<file path="src/rtl/clk_div_sweep_ctrl.sv">
// Stepped-frequency sweep sequencer for a fractional clock divider.
// Resets the divider, then dwells and steps the {div,div_frac} word by a signed increment.
module clk_div_sweep_ctrl #(
    parameter int RST_CYCLES = 4,
    parameter int MIN_DIV    = 20
) (
    input  logic        clk,
    input  logic        rst,
    input  logic        cfg_valid_i,
    output logic        cfg_ready_o,
    input  logic [9:0]  cfg_start_div_i,
    input  logic [21:0] cfg_start_frac_i,
    input  logic [31:0] cfg_step_i,
    input  logic [15:0] cfg_num_steps_i,
    input  logic [15:0] cfg_dwell_i,
    input  logic        start_i,
    input  logic        abort_i,
    input  logic        rader_pulse_i,
    output logic [9:0]  div_o,
    output logic [21:0] div_frac_o,
    output logic        div_rst_o,
    output logic        busy_o,
    output logic        done_o,
    output logic        err_o,
    output logic        step_strobe_o,
    output logic [15:0] step_idx_o
);

    typedef enum logic [1:0] {IDLE, ARM, RUN} state_e;

    localparam int ARM_W = (RST_CYCLES > 1) ? $clog2(RST_CYCLES) : 1;

    state_e             state_q, state_d;
    logic [9:0]         start_div_q, start_div_d;
    logic [21:0]        start_frac_q, start_frac_d;
    logic [31:0]        step_q, step_d;
    logic [15:0]        num_steps_q, num_steps_d;
    logic [15:0]        dwell_q, dwell_d;
    logic [31:0]        word_q, word_d;
    logic               div_rst_q, div_rst_d;
    logic               done_q, done_d;
    logic               err_q, err_d;
    logic               strobe_q, strobe_d;
    logic [15:0]        step_idx_q, step_idx_d;
    logic [15:0]        dwell_cnt_q, dwell_cnt_d;
    logic [ARM_W-1:0]   arm_cnt_q, arm_cnt_d;

    logic               cfg_load;
    logic [15:0]        eff_dwell;
    logic               dwell_hit;
    logic [32:0]        step_sum;
    logic               step_bad;

    // Sign-extending the step into 33 bits makes bit 32 flag both carry and borrow.
    assign step_sum  = {1'b0, word_q} + {step_q[31], step_q};
    assign step_bad  = step_sum[32] || (step_sum[31:22] < 10'(MIN_DIV));
    assign eff_dwell = (dwell_q == 16'd0) ? 16'd1 : dwell_q;
    assign dwell_hit = (dwell_cnt_q == eff_dwell - 16'd1);
    assign cfg_load  = cfg_valid_i && (state_q == IDLE);

    // NOTE: sequential state uses non-blocking assignments so every register samples pre-edge values.
    always_ff @(posedge clk) begin
        if (rst) begin
            state_q      <= IDLE;
            start_div_q  <= 10'(MIN_DIV);
            start_frac_q <= '0;
            step_q       <= '0;
            num_steps_q  <= '0;
            dwell_q      <= 16'd1;
            word_q       <= {10'(MIN_DIV), 22'd0};
            div_rst_q    <= 1'b1;
            done_q       <= 1'b0;
            err_q        <= 1'b0;
            strobe_q     <= 1'b0;
            step_idx_q   <= '0;
            dwell_cnt_q  <= '0;
            arm_cnt_q    <= '0;
        end else begin
            state_q      <= state_d;
            start_div_q  <= start_div_d;
            start_frac_q <= start_frac_d;
            step_q       <= step_d;
            num_steps_q  <= num_steps_d;
            dwell_q      <= dwell_d;
            word_q       <= word_d;
            div_rst_q    <= div_rst_d;
            done_q       <= done_d;
            err_q        <= err_d;
            strobe_q     <= strobe_d;
            step_idx_q   <= step_idx_d;
            dwell_cnt_q  <= dwell_cnt_d;
            arm_cnt_q    <= arm_cnt_d;
        end
    end

    // NOTE: every signal gets a default at the top so no path leaves one unassigned (no latches).
    always_comb begin
        state_d      = state_q;
        start_div_d  = start_div_q;
        start_frac_d = start_frac_q;
        step_d       = step_q;
        num_steps_d  = num_steps_q;
        dwell_d      = dwell_q;
        word_d       = word_q;
        div_rst_d    = div_rst_q;
        done_d       = 1'b0;
        err_d        = err_q;
        strobe_d     = 1'b0;
        step_idx_d   = step_idx_q;
        dwell_cnt_d  = dwell_cnt_q;
        arm_cnt_d    = arm_cnt_q;

        if (cfg_load) begin
            start_div_d  = cfg_start_div_i;
            start_frac_d = cfg_start_frac_i;
            step_d       = cfg_step_i;
            num_steps_d  = cfg_num_steps_i;
            dwell_d      = cfg_dwell_i;
        end

        if (abort_i) begin
            state_d   = IDLE;
            div_rst_d = 1'b0;
        end else begin
            unique case (state_q)
                IDLE: begin
                    if (start_i) begin
                        state_d     = ARM;
                        word_d      = cfg_load ? {cfg_start_div_i, cfg_start_frac_i}
                                               : {start_div_q, start_frac_q};
                        div_rst_d   = 1'b1;
                        step_idx_d  = '0;
                        strobe_d    = 1'b1;
                        err_d       = 1'b0;
                        dwell_cnt_d = '0;
                        arm_cnt_d   = '0;
                    end
                end
                ARM: begin
                    if (arm_cnt_q == ARM_W'(RST_CYCLES - 1)) begin
                        state_d   = RUN;
                        div_rst_d = 1'b0;
                    end else begin
                        arm_cnt_d = arm_cnt_q + 1'b1;
                    end
                end
                RUN: begin
                    if (rader_pulse_i) begin
                        if (!dwell_hit) begin
                            dwell_cnt_d = dwell_cnt_q + 16'd1;
                        end else if (step_idx_q == num_steps_q) begin
                            state_d = IDLE;
                            done_d  = 1'b1;
                        end else if (step_bad) begin
                            state_d = IDLE;
                            done_d  = 1'b1;
                            err_d   = 1'b1;
                        end else begin
                            word_d      = step_sum[31:0];
                            step_idx_d  = step_idx_q + 16'd1;
                            strobe_d    = 1'b1;
                            dwell_cnt_d = '0;
                        end
                    end
                end
                default: state_d = IDLE;
            endcase
        end
    end

    always_comb begin
        cfg_ready_o   = (state_q == IDLE);
        busy_o        = (state_q != IDLE);
        div_o         = word_q[31:22];
        div_frac_o    = word_q[21:0];
        div_rst_o     = div_rst_q;
        done_o        = done_q;
        err_o         = err_q;
        step_strobe_o = strobe_q;
        step_idx_o    = step_idx_q;
    end

endmodule

</file>
<file path="config.mk">
export PLATFORM = ihp-sg13g2
export DESIGN_NAME = clk_div_sweep_ctrl
export DESIGN_NICKNAME = d
export VERILOG_FILES = /design/src/rtl/clk_div_sweep_ctrl.sv
export SDC_FILE = /design/constraint.sdc
export NUM_CORES = 1
export LEC_CHECK = 0
export ABC_AREA = 1
export BUFFER_PORTS_ARGS = -buffer_cell sg13g2_buf_2
export CAP_MARGIN = 30
export CORE_UTILIZATION = 48
export CTS_CLUSTER_DIAMETER = 50
export CTS_CLUSTER_SIZE = 6
export DETAILED_ROUTE_END_ITERATION = 6
export PLACE_DENSITY = 0.7
export SLEW_MARGIN = 30
export SYNTH_ARGS = -nofsm -noshare
export SYNTH_HDL_FRONTEND = slang
export SYNTH_SLANG_ARGS = --single-unit
</file>
<file path="constraint.sdc">
create_clock -name clk -period 9.3 [get_ports clk]
set_clock_uncertainty 0.15 [all_clocks]
set_input_delay 0.465 -clock clk [delete_from_list [all_inputs] [get_ports clk]]
set_output_delay 0.465 -clock clk [all_outputs]
set_load 0.01 [all_outputs]
</file>
# Word level (Yosys, flattened, before mapping)
# Index checks and enable logic that the tools add are counted.
# word_totals
in_bits	102
n_memories	0
latch_bits	0
ramBits	0
register_bits	168
wordCells	105
output_inout_bits	54
mem_bits_ro	0
# op_classes
n_reduce_logical	16
mul	0
n_shift	0
eq_ne	18
muxes	47
div_mod_pow	0
addsub	5
n_lt_le_gt_ge	1
bitwise	4
# ops
operator	count
$mux W32	6
$mux W16	10
$pmux W16 S2	2
$pmux W32 S2	1
$add A32 B33 Y33	1
$add A16 B1 Y16 const B	2
$eq A16 B16 Y1	2
$logic_not A16 Y1	1
$mux W2	8
$sub A16 B1 Y16 const B	1
$mux W1	15
$ne A2 B2 Y1 const B	7
$reduce_and A7 Y1	2
$ne A3 B3 Y1 const B	4
$lt A10 B5 Y1 const B	1
$pmux W1 S2	3
$pmux W2 S3	1
$reduce_and A6 Y1	1
$reduce_bool A2 Y1	3
$reduce_and A5 Y1	1
$reduce_or A5 Y1	1
$eq A2 B2 Y1 const B	2
$not A1 Y1	4
$pmux W2 S2	1
11 further kinds	11

# Logic depth before layout (Yosys ltp)
# Gate-level depths: netlist of run 1.
# depth
ltp_word	8
ltp_mapped	43
ltp_nobuf	41

# Worst setup path before layout of run 1
# OpenSTA, ideal clock, no wires.
# synth_timing
kind	reg-to-reg
from	register word_q[0]
to	register step_idx_q[1], in the netlist step_idx_o[1]
t_required_ns	9.029
setup_ns	0.121
synth_period_minus_slack_ns	3.460
t_arrival_ns	3.189
path_stages_with_launch	43
n_path_buf	3
slack_ns	5.840
path_cell_list	dfrbpq_1 -> nand2_2 -> o21ai_1 -> nand2_2 -> nand3_1 -> nand3_1 -> nand2_2 -> nand3_1 -> nand2_2 -> nand3_1 -> nand2_2 -> nand3_1 -> nand2_2 -> nand3_1 -> nand2_2 -> nand3_1 -> nand2_2 -> nand3_1 -> (+7 left out) -> nand3_1 -> nand2_2 -> nand2_2 -> nand2_2 -> nand2_1 -> nand2_2 -> nand2_1 -> nor2_1 -> nand2_1 -> nor2_2 -> nand2_2 -> nand3_1 -> buf_8 -> nand2_2 -> buf_16 -> buf_16 -> o21ai_1 -> nor2b_1
# synth_via
elab_chain_cells	5
# synth_rtl
item	line_no	source
start: declaration	39	logic [31:0] word_q, word_d;
start signal: assignment	70	word_q <= {10'(MIN_DIV), 22'd0};
start signal: assignment	85	word_q <= word_d;
$add A32 B33 Y33 *	55	assign step_sum = {1'b0, word_q} + {step_q[31], step_q};
$lt A10 B5 Y1	56	assign step_bad = step_sum[32] || (step_sum[31:22] < 10'(MIN_DIV));
$logic_or A1 B1 Y1 *	56	
$ne A2 B2 Y1 (no source line) *	n/a	
$reduce_and A7 Y1 (no source line) *	n/a	
end signal: assignment	90	step_idx_q <= step_idx_d;
end: declaration	44	logic [15:0] step_idx_q, step_idx_d;
# Every way passes the cells marked *; elsewhere a longest branch is shown, timed or not.
# A chain may end at the register's enable or synchronous reset.

# Worst setup path in the final report of run 1
# layout_timing
from	register word_q[0]
to	register word_q[19]
# layout_via
elab_chain_cells	6
elab_cells_between_ends	10
cone_classes	1 x add/sub; 1 x order compare; 1 x eq/ne; 5 x mux; 2 x reduce/logical
# layout_rtl
item	line_no
$add A32 B33 Y33 *	55
parallel branches: the longest is 5 deep, another holds $lt A10 B5 Y1	n/a
# Every way passes the cells marked *. The select of a mux whose other input is x is not followed.

==> results.cfg, run 1 <==
[drt]
drt_wl_total_um = 37000
drt_first_pass_iters = 5
vias = 9119
drc = 0
wl_per_cell_um = 21.3
drt_iter0_markers = 536
wl_metal4_um = 770
drtAntennaViolNets = 0
wl_metal2_um = 19200
viasPerCell = 5.24
dr_wl_metal3_um = 17100

[setup_path]
crit_type = reg2reg
cpPeakStageDelay_ps = 220
crit_top_cell = nand2_2
cp_max_fo = 8
required_ps = 9400
cp.arrival_ps = 4590
critPathSlowestCell = dfrbpq_1
reg2reg_depth = 42
crit_end = word_q[19]
critPathLaunch = word_q[0]
endpoint_kind = flip-flop
start_kind = flip-flop
rrSetupSlack_ps = 4800
reg2reg_from = word_q[0]
worstReg2RegEnd = word_q[19]

[sta]
tns_ps = 0
drv_fanout = 1
worst_pin_slew_ps = 273
whs_ps = 143
period_share_pct = 48.4
hold_violations = 0
maxSlewHeadroom_pct = 89.1
setup_violations = 0
timing.fmax_ghz = 0.222
rsz0062_at_grt = no
post-route-min-period_ps = 4500
maxSlewViolCount = 0

[synth]
yosysTopAreaCell = dfrbpq_1
synth.distinct_cells = 31
synthTopCellsByArea = dfrbpq_1, o21ai_1, nand2_1
ys_top_cells_by_count = inv_1, dfrbpq_1, nand2_1
yosysSeqAreaShare_pct = 44.9
synth-warning-count = 1
synth.most_common_cell = inv_1
netlist_area_mm2 = 0.0183
synth.avg_cell_area_um2 = 13.7
ys_seq_elements = 168
ys.flop_type = dfrbpq_1
synth_top_area_share_pct = 44.9
synthCells = 1334

[cells_and_area]
nNetsFinal = 1835
layout-area-overhead-vs-synth_pct = 21.8
drive_above_1_share_pct = 14.7
final_area_mm2 = 0.0223
diodes = 0
finalNonFillerCells = 1739

[die]
boundaryPins = 156
die_y_um = 230
coreArea_mm2 = 0.0376
die_w_um = 230
num_rows = 51
start_util_pct = 48.8
dieArea_mm2 = 0.0531
nWellTaps = 0

[power_and_ir_drop]
power_density_mw_per_mm2 = 93.3
seqPwrFrac_pct = 51.8
p_leak_nw = 1060
p_switching_w = 0.000418
p_int_w = 0.00166
pwr-share-clk_pct = 36.1
comb_power_share_pct = 12.1
switching_share_pct = 20.1
vdd_ir_drop_max_v = 0.00241

[flow_run]
maxCapViolations = 0

[clocking]
cts_tree = built
cts.clk_slew.worst_paths_ps = 30
cts.sinks = 168
clock_latency_ps = 370
postCtsHoldBufs = 0
clock_path_buffers = 3
cts_root_buffer = buf_8
numCtsBuffers = 49
cts_resized = 0
cts_setup_buffers = 0
h-tree-depth = 5

[placement]
portBuffers = 155
placed_area_mm2 = 0.0208
dp_cells = 1682
gp_congestion = 0.523
dp_hpwl_um = 29800

[global_route]
first_global_vias = 9665
grt_pass1_wl_um = 59200
track_usage_pct = 9.23
antenna_found_initial = 0
grt_overflow = 0
grt_max_degree = 17

[status]
failed_checks = fanout limit
status = finished, violations left

[worst_hold_path]
min_path_type = reg2reg
## per-stage QoR
stage | worst slack [ps] | util (%) | total power (W)
after floorplan | 5840 | - | 0.00127
after global placement | 5080 | 55.3 | 0.00133
after detailed placement | 4870 | 55.3 | 0.00134
after CTS | 4820 | 59.4 | 0.00209
after global routing | 4330 | 59.4 | 0.00216
final | 4800 | 59.4 | 0.00208
## worst min-delay path by stage
stage	start	to	slack, ps	cells after the start
floorplan	num_steps_q[15]	num_steps_q[15]	120	2
global placement	num_steps_q[15]	num_steps_q[15]	130	2
CTS	cfg_dwell_i[8]	dwell_q[8]	120	3
global route	cfg_dwell_i[8]	dwell_q[8]	120	3
detailed placement	num_steps_q[15]	num_steps_q[15]	140	2
finish	num_steps_q[15]	num_steps_q[15]	140	2
## placed cells by master, fill, tap and decap left out, types with 21 or more instances in the layout
cell      instances
nor2_1          138
dfrbpq_1        168
o21ai_1         159
xnor2_1          32
buf_1            93
tiehi           168
nor2b_1          29
nand2_2          25
buf_8            33
nand3_1          75
a22oi_1          26
a21oi_1         127
nor2_2           21
nand2b_1         59
buf_2           155
inv_1           188
nand2_1         166
## layout make-up
cell class	count	area (um^2)
Multi-Input combinational cell	917	8260
Sequential cell	168	8230
Tie cell	168	1220
Clock buffer	49	1500
Fill cell	2114	15200
Timing Repair Buffer	248	2080
Clock inverter	8	43.5
Inverter	181	991
## state kept, by name (all words and copies together), names as in the netlist
name,cells
step_q,32
word_q,32
start_frac_q,22
dwell_cnt_q,16
dwell_q,16
num_steps_q,16
step_idx_o,16
start_div_q,10
arm_cnt_q,2
state_q,2
div_rst_o,1
done_o,1
err_o,1
step_strobe_o,1
## kinds of logic after synthesis
group / count (synthesis) / synth area share (%)
compound gates: 316 / 16.0
simple gates: 551 / 25.1
buf+inv: 248 / 9.97
flops: 168 / 44.9
xor+xnor: 50 / 3.96
other cells: 1 / 0.0396
## worst max-delay path, delay by kind of cell, from the launching register on
kind | cells | cell delay [ps]
simple gates | 35 | 2980
buf+inv | 4 | 700
flops | 1 | 220
compound gates | 3 | 340
## layer usage
metal,up-vias,share of wire [%],track usage (%)
Metal5,-,0.0054,0
Metal4,2,2.1,0.0163
Metal3,129,46,15.6
Metal2,3929,52,22.0
Metal1,5059,-,-
## power groups by stage
| stage | clock (W) | combinational (W) | sequential (W) |
|---|---|---|---|
| global placement | 0 | 0.000245 | 0.00109 |
| global route | 0.000795 | 0.000284 | 0.00109 |
| detailed placement | 0 | 0.000250 | 0.00109 |
| finish | 0.000752 | 0.000252 | 0.00108 |
| CTS | 0.000762 | 0.000252 | 0.00108 |
| floorplan | 0 | 0.000186 | 0.00108 |
No activity file was read; power rests on OpenSTA's default activity.
==> run 2: changes to the inputs <==
clock period = 4.6 ns   (was 9.3 ns; I/O delays follow)
==> run 2 against run 1 <==
  * The run still ends with fanout limit unresolved
  * Sequential cell count did not move
  * Die area did not move
  * Core utilization rose by 4.3 points
  * Cell area rose by 7.3%
  * First-iteration DRC count rose by 10%
  * Setup slack got worse by 4300 ps
  * Register-to-register slack got worse by 4300 ps
  * Critical path depth fell by 2
  * Maximum frequency rose by 9.3%
  * Largest cell class unchanged
  * Largest power group unchanged
  * Highest routed layer unchanged
==> results.cfg, run 2 (synthesis gave the netlist of run 1 again) <==
[status]
status = finished, violations left
failed_checks = fanout limit

[setup_path]
critPathSlowestCell = buf_1
cpPeakStageDelay_ps = 220
reg2reg_depth = 40
crit_top_cell = nand2_2
cp_max_fo = 8
cp.arrival_ps = 4210
crit_type = reg2reg
endpoint_kind = flip-flop
start_kind = flip-flop
required_ps = 4690

[placement]
gp_congestion = 0.525
dp_hpwl_um = 29800
portBuffers = 155
dpl_worst_slack_ps = 578

[clocking]
cts_setup_buffers = 0
cts.clk_slew.worst_paths_ps = 30
cts_root_buffer = buf_8
cts.sinks = 168
clock_path_buffers = 3
cts_tree = built
clock_latency_ps = 370
numCtsBuffers = 49
h-tree-depth = 5

[power_and_ir_drop]
p_int_w = 0.00341
pwr-share-clk_pct = 35.8
comb_power_share_pct = 13.2
power_density_mw_per_mm2 = 179
vdd_ir_drop_max_v = 0.00465
p_switching_w = 0.000869
seqPwrFrac_pct = 51.0
p_leak_nw = 999
switching_share_pct = 20.3

[cells_and_area]
drive_above_1_share_pct = 13.9
layout-area-overhead-vs-synth_pct = 30.7
reg.largest.list = step_q: 32 flops, word_q: 32 flops, start_frac_q: 22 flops
nNetsFinal = 1934
layout_commonest_cell = inv_1
diodes = 0
final_util_pct = 63.8
layout_common_cells = inv_1, dfrbpq_1, tiehi, nand2_1, o21ai_1

[drt]
dr_wl_metal3_um = 17300
drtAntennaViolNets = 0
viasPerCell = 5.27
drc = 0
wl_metal2_um = 20800
vias = 9691
wl_per_cell_um = 21.5
drt_wl_total_um = 39500
drt_first_pass_iters = 4
wl_metal4_um = 1380
drt_iter0_markers = 591

[global_route]
grt_max_degree = 17
antenna_found_initial = 0
grt_pass1_wl_um = 62100
first_global_vias = 9878
track_usage_pct = 9.77
grt_overflow = 0

[worst_hold_path]
min_path_type = in2reg
worst_hold_path.num_cells = 3

[die]
num_rows = 51
nWellTaps = 0
die_y_um = 230
dieArea_mm2 = 0.0531
coreArea_mm2 = 0.0376
boundaryPins = 156
die_w_um = 230
start_util_pct = 48.8

[sta]
timing.fmax_ghz = 0.243
final.setup.worst_slack_ps = 485
period_share_pct = 89.5
post-route-min-period_ps = 4110
setup_violations = 0
maxSlewHeadroom_pct = 87.7
hold_violations = 0
rsz0062_at_grt = no
tns_ps = 0
worst_pin_slew_ps = 310
maxSlewViolCount = 0
drv_fanout = 1

[flow_run]
maxCapViolations = 0
-- run 2: final timing paths --
kind                        startpoint          endpoint  slack [ps]
setup reg to reg             word_q[0]    step_idx_o[11]         490
hold reg to reg         num_steps_q[1]    num_steps_q[1]         140
setup / recovery             word_q[0]    step_idx_o[11]         490
hold / removal    cfg_start_frac_i[20]  start_frac_q[20]          10
-- run 2: area by class of cell --
class	instances	area (um^2)
Fill cell	2006	13600
Multi-Input combinational cell	917	8260
Sequential cell	168	8230
Timing Repair Buffer	347	3710
Clock buffer	49	1500
Tie cell	168	1220
Inverter	181	991
Clock inverter	8	43.5
-- run 2: what timing repair did --
action,CTS,global route
resized for setup,0,0
hold buffers,100,0
endpoints found under the setup margin,0,0
hold endpoints to repair,100,0
-- run 2: stage by stage --
step	cell area [um^2]	hold WS [ps]	std cells	total power, W
after global routing	24000	20.7	1838	0.00444
after CTS	24000	9.56	1838	0.00429
final	24000	14.6	1838	0.00428
after floorplan	19500	124	1501	0.00257
after detailed placement	20800	140	1681	0.00271
after global placement	20800	136	1681	0.00269
-- run 2: critical path: cells and delay by family, from the launching register on --
kind | cells | cell delay (ps)
flip-flops | 1 | 210
AO/OA/AOI/OAI | 3 | 350
AND/OR/NAND/NOR | 35 | 2870
buffers and inverters | 2 | 410
-- run 2: metal layers --
layer   track usage (%)  vias up  share of wire [%]
Metal5                0        -             0.0051
Metal4            0.326        2                3.5
Metal3             15.6      183                 44
Metal2             24.1     4258                 53
Metal1                -     5248                  -
-- run 2: power by group through the flow --
stage | Sequential (W) | Combinational, W | Clock, W
5_1_grt | 0.00220 | 0.000630 | 0.00162
6_report | 0.00219 | 0.000564 | 0.00153
4_1_cts | 0.00219 | 0.000559 | 0.00155
2_1_floorplan | 0.00219 | 0.000376 | 0
3_3_place_gp | 0.00220 | 0.000495 | 0
3_5_place_dp | 0.00220 | 0.000504 | 0
==> run 3: changes to the inputs <==
CELL_PAD_IN_SITES_DETAIL_PLACEMENT = 1   (was not set)
CELL_PAD_IN_SITES_GLOBAL_PLACEMENT = 1   (was not set)
CORE_UTILIZATION = 45   (was 48)
PLACE_DENSITY = not set   (was 0.7)
PLACE_DENSITY_LB_ADDON = 0.1   (was not set)
==> run 3 against run 2 <==
  * The run ends with hold timing, fanout limit unresolved
  * Register-to-register slack worse by 30 ps
  * Combinational power is 3.7% higher
  * Sequential power hardly changed
  * Critical path type unchanged
  * Highest routed layer is now Metal4
==> results.cfg, run 3 (synthesis gave the netlist of run 1 again) <==
[sta]
whs_ps = -2.75
worst_pin_slew_ps = 308
period_share_pct = 90.1
maxSlewViolCount = 0
drv_fanout = 1
setup_violations = 0
timing.fmax_ghz = 0.241
post-route-min-period_ps = 4150
hold_violations = 1
maxSlewHeadroom_pct = 87.7

[power_and_ir_drop]
p_leak_nw = 961
vdd_ir_drop_max_v = 0.00575
power_density_mw_per_mm2 = 179
total_power_w = 0.00431

[cells_and_area]
nNetsFinal = 1951
layout_commonest_cell = inv_1
diodes = 0
num-fill-cells = 2889
drive_above_1_share_pct = 14.0
layout-area-overhead-vs-synth_pct = 31.6
layout_common_cells = inv_1, dfrbpq_1, tiehi, nand2_1, o21ai_1
reg.largest.list = step_q: 32 flops, word_q: 32 flops, start_frac_q: 22 flops

[die]
nWellTaps = 0
dieArea_mm2 = 0.0561
num_rows = 53
die_y_um = 237
start_util_pct = 45.5
die_w_um = 237
coreArea_mm2 = 0.0403
boundaryPins = 156

[drt]
wl_per_cell_um = 24.1
viasPerCell = 5.31
drt_first_pass_iters = 4
vias = 9843
drtAntennaViolNets = 0
drt_iter0_markers = 455
drc = 0
drt_wl_total_um = 44800

[worst_hold_path]
min_path_type = in2reg
worst_hold_path.num_cells = 3

[setup_path]
crit_top_cell = nand2_2
crit_type = reg2reg
start_kind = flip-flop
endpoint_kind = flip-flop
cpPeakStageDelay_ps = 230
reg2reg_depth = 43
critPathSlowestCell = dfrbpq_1
cp.arrival_ps = 4250
required_ps = 4700
cp_max_fo = 7

[clocking]
cts.clk_slew.worst_paths_ps = 30
cts_root_buffer = buf_8
numCtsBuffers = 49
cts_tree = built
cts.sinks = 168
clock_latency_ps = 370
clock_path_buffers = 3
h-tree-depth = 5

[placement]
portBuffers = 155
gp_congestion = 0.539
dp_hpwl_um = 33200

[global_route]
grt_overflow = 0
grt_pass1_wl_um = 70400
grt_max_degree = 17
antenna_found_initial = 0
track_usage_pct = 10.6
first_global_vias = 10595

[status]
failed_checks = hold timing, fanout limit
status = finished, violations left

[flow_run]
maxCapViolations = 0
## run 3: cell count changes in the layout (fill, tap and decap cells not counted)
cell and change:
buf_1 +12, dlygate4sd3_1 +2, buf_2 +2, buf_4 +1
## run 3: layout make-up
type                       count  area (um^2)  area share (%)
clock inverter                 8         43.5           0.181
sequential                   168         8230            34.1
tie                          168         1220            5.06
timing repair buffer         364         3860            16.0
inverter                     181          991            4.11
multi-input combinational    917         8260            34.3
clock buffer                  49         1500            6.24
## run 3: what timing repair did
item / CTS / global route
endpoints found under the setup margin: 0 / 61
hold buffers: 102 / 0
endpoints found under the hold margin: 99 / 0
gates resized for setup: 0 / 1
setup buffers: 0 / 10
## run 3: stage by stage
step / setup slack (ps) / utilization, % / cells / setup TNS (ps) / cell area (um^2)
3_3_place_gp: 589 / 51.7 / 1687 / 0 / 20800
2_1_floorplan: 1140 / - / 1501 / 0 / 19500
6_report: 455 / 59.8 / 1855 / 0 / 24100
4_1_cts: 256 / 59.7 / 1846 / 0 / 24000
3_5_place_dp: 312 / 51.7 / 1687 / 0 / 20800
5_1_grt: -5.42 / 59.8 / 1855 / -10.8 / 24100
## run 3: where the power goes
part	internal (W)	switching (W)	total, W
Combinational	0.000258	0.000327	0.000585
Clock	0.00104	0.000502	0.00154
Sequential	0.00212	0.0000675	0.00219
## run 3: critical path: cells and delay by family (launching register included)
family / cells / cell delay, ps
AND/OR/NAND/NOR: 38 / 3030
flip-flops: 1 / 230
buffers and inverters: 3 / 400
AO/OA/AOI/OAI: 2 / 210
## run 3: final timing paths
path | slack (ps) | end | from
worst max-delay path | 450 | word_q[13] | word_q[0]
worst min-delay path | -3 | start_div_q[9] | cfg_start_div_i[9]
worst max register to register | 450 | word_q[13] | word_q[0]
worst min register to register | 140 | step_q[27] | step_q[27]
## run 3: metal layers
| metal | GRT usage [%] | routed length [um] | part of all wire [%] |
|---|---|---|---|
| Metal2 | 27.2 | 25200 | 56 |
| Metal3 | 16.4 | 18800 | 42 |
| Metal4 | 0.0232 | 781 | 1.7 |
| Metal5 | 0 | 0 | 0 |
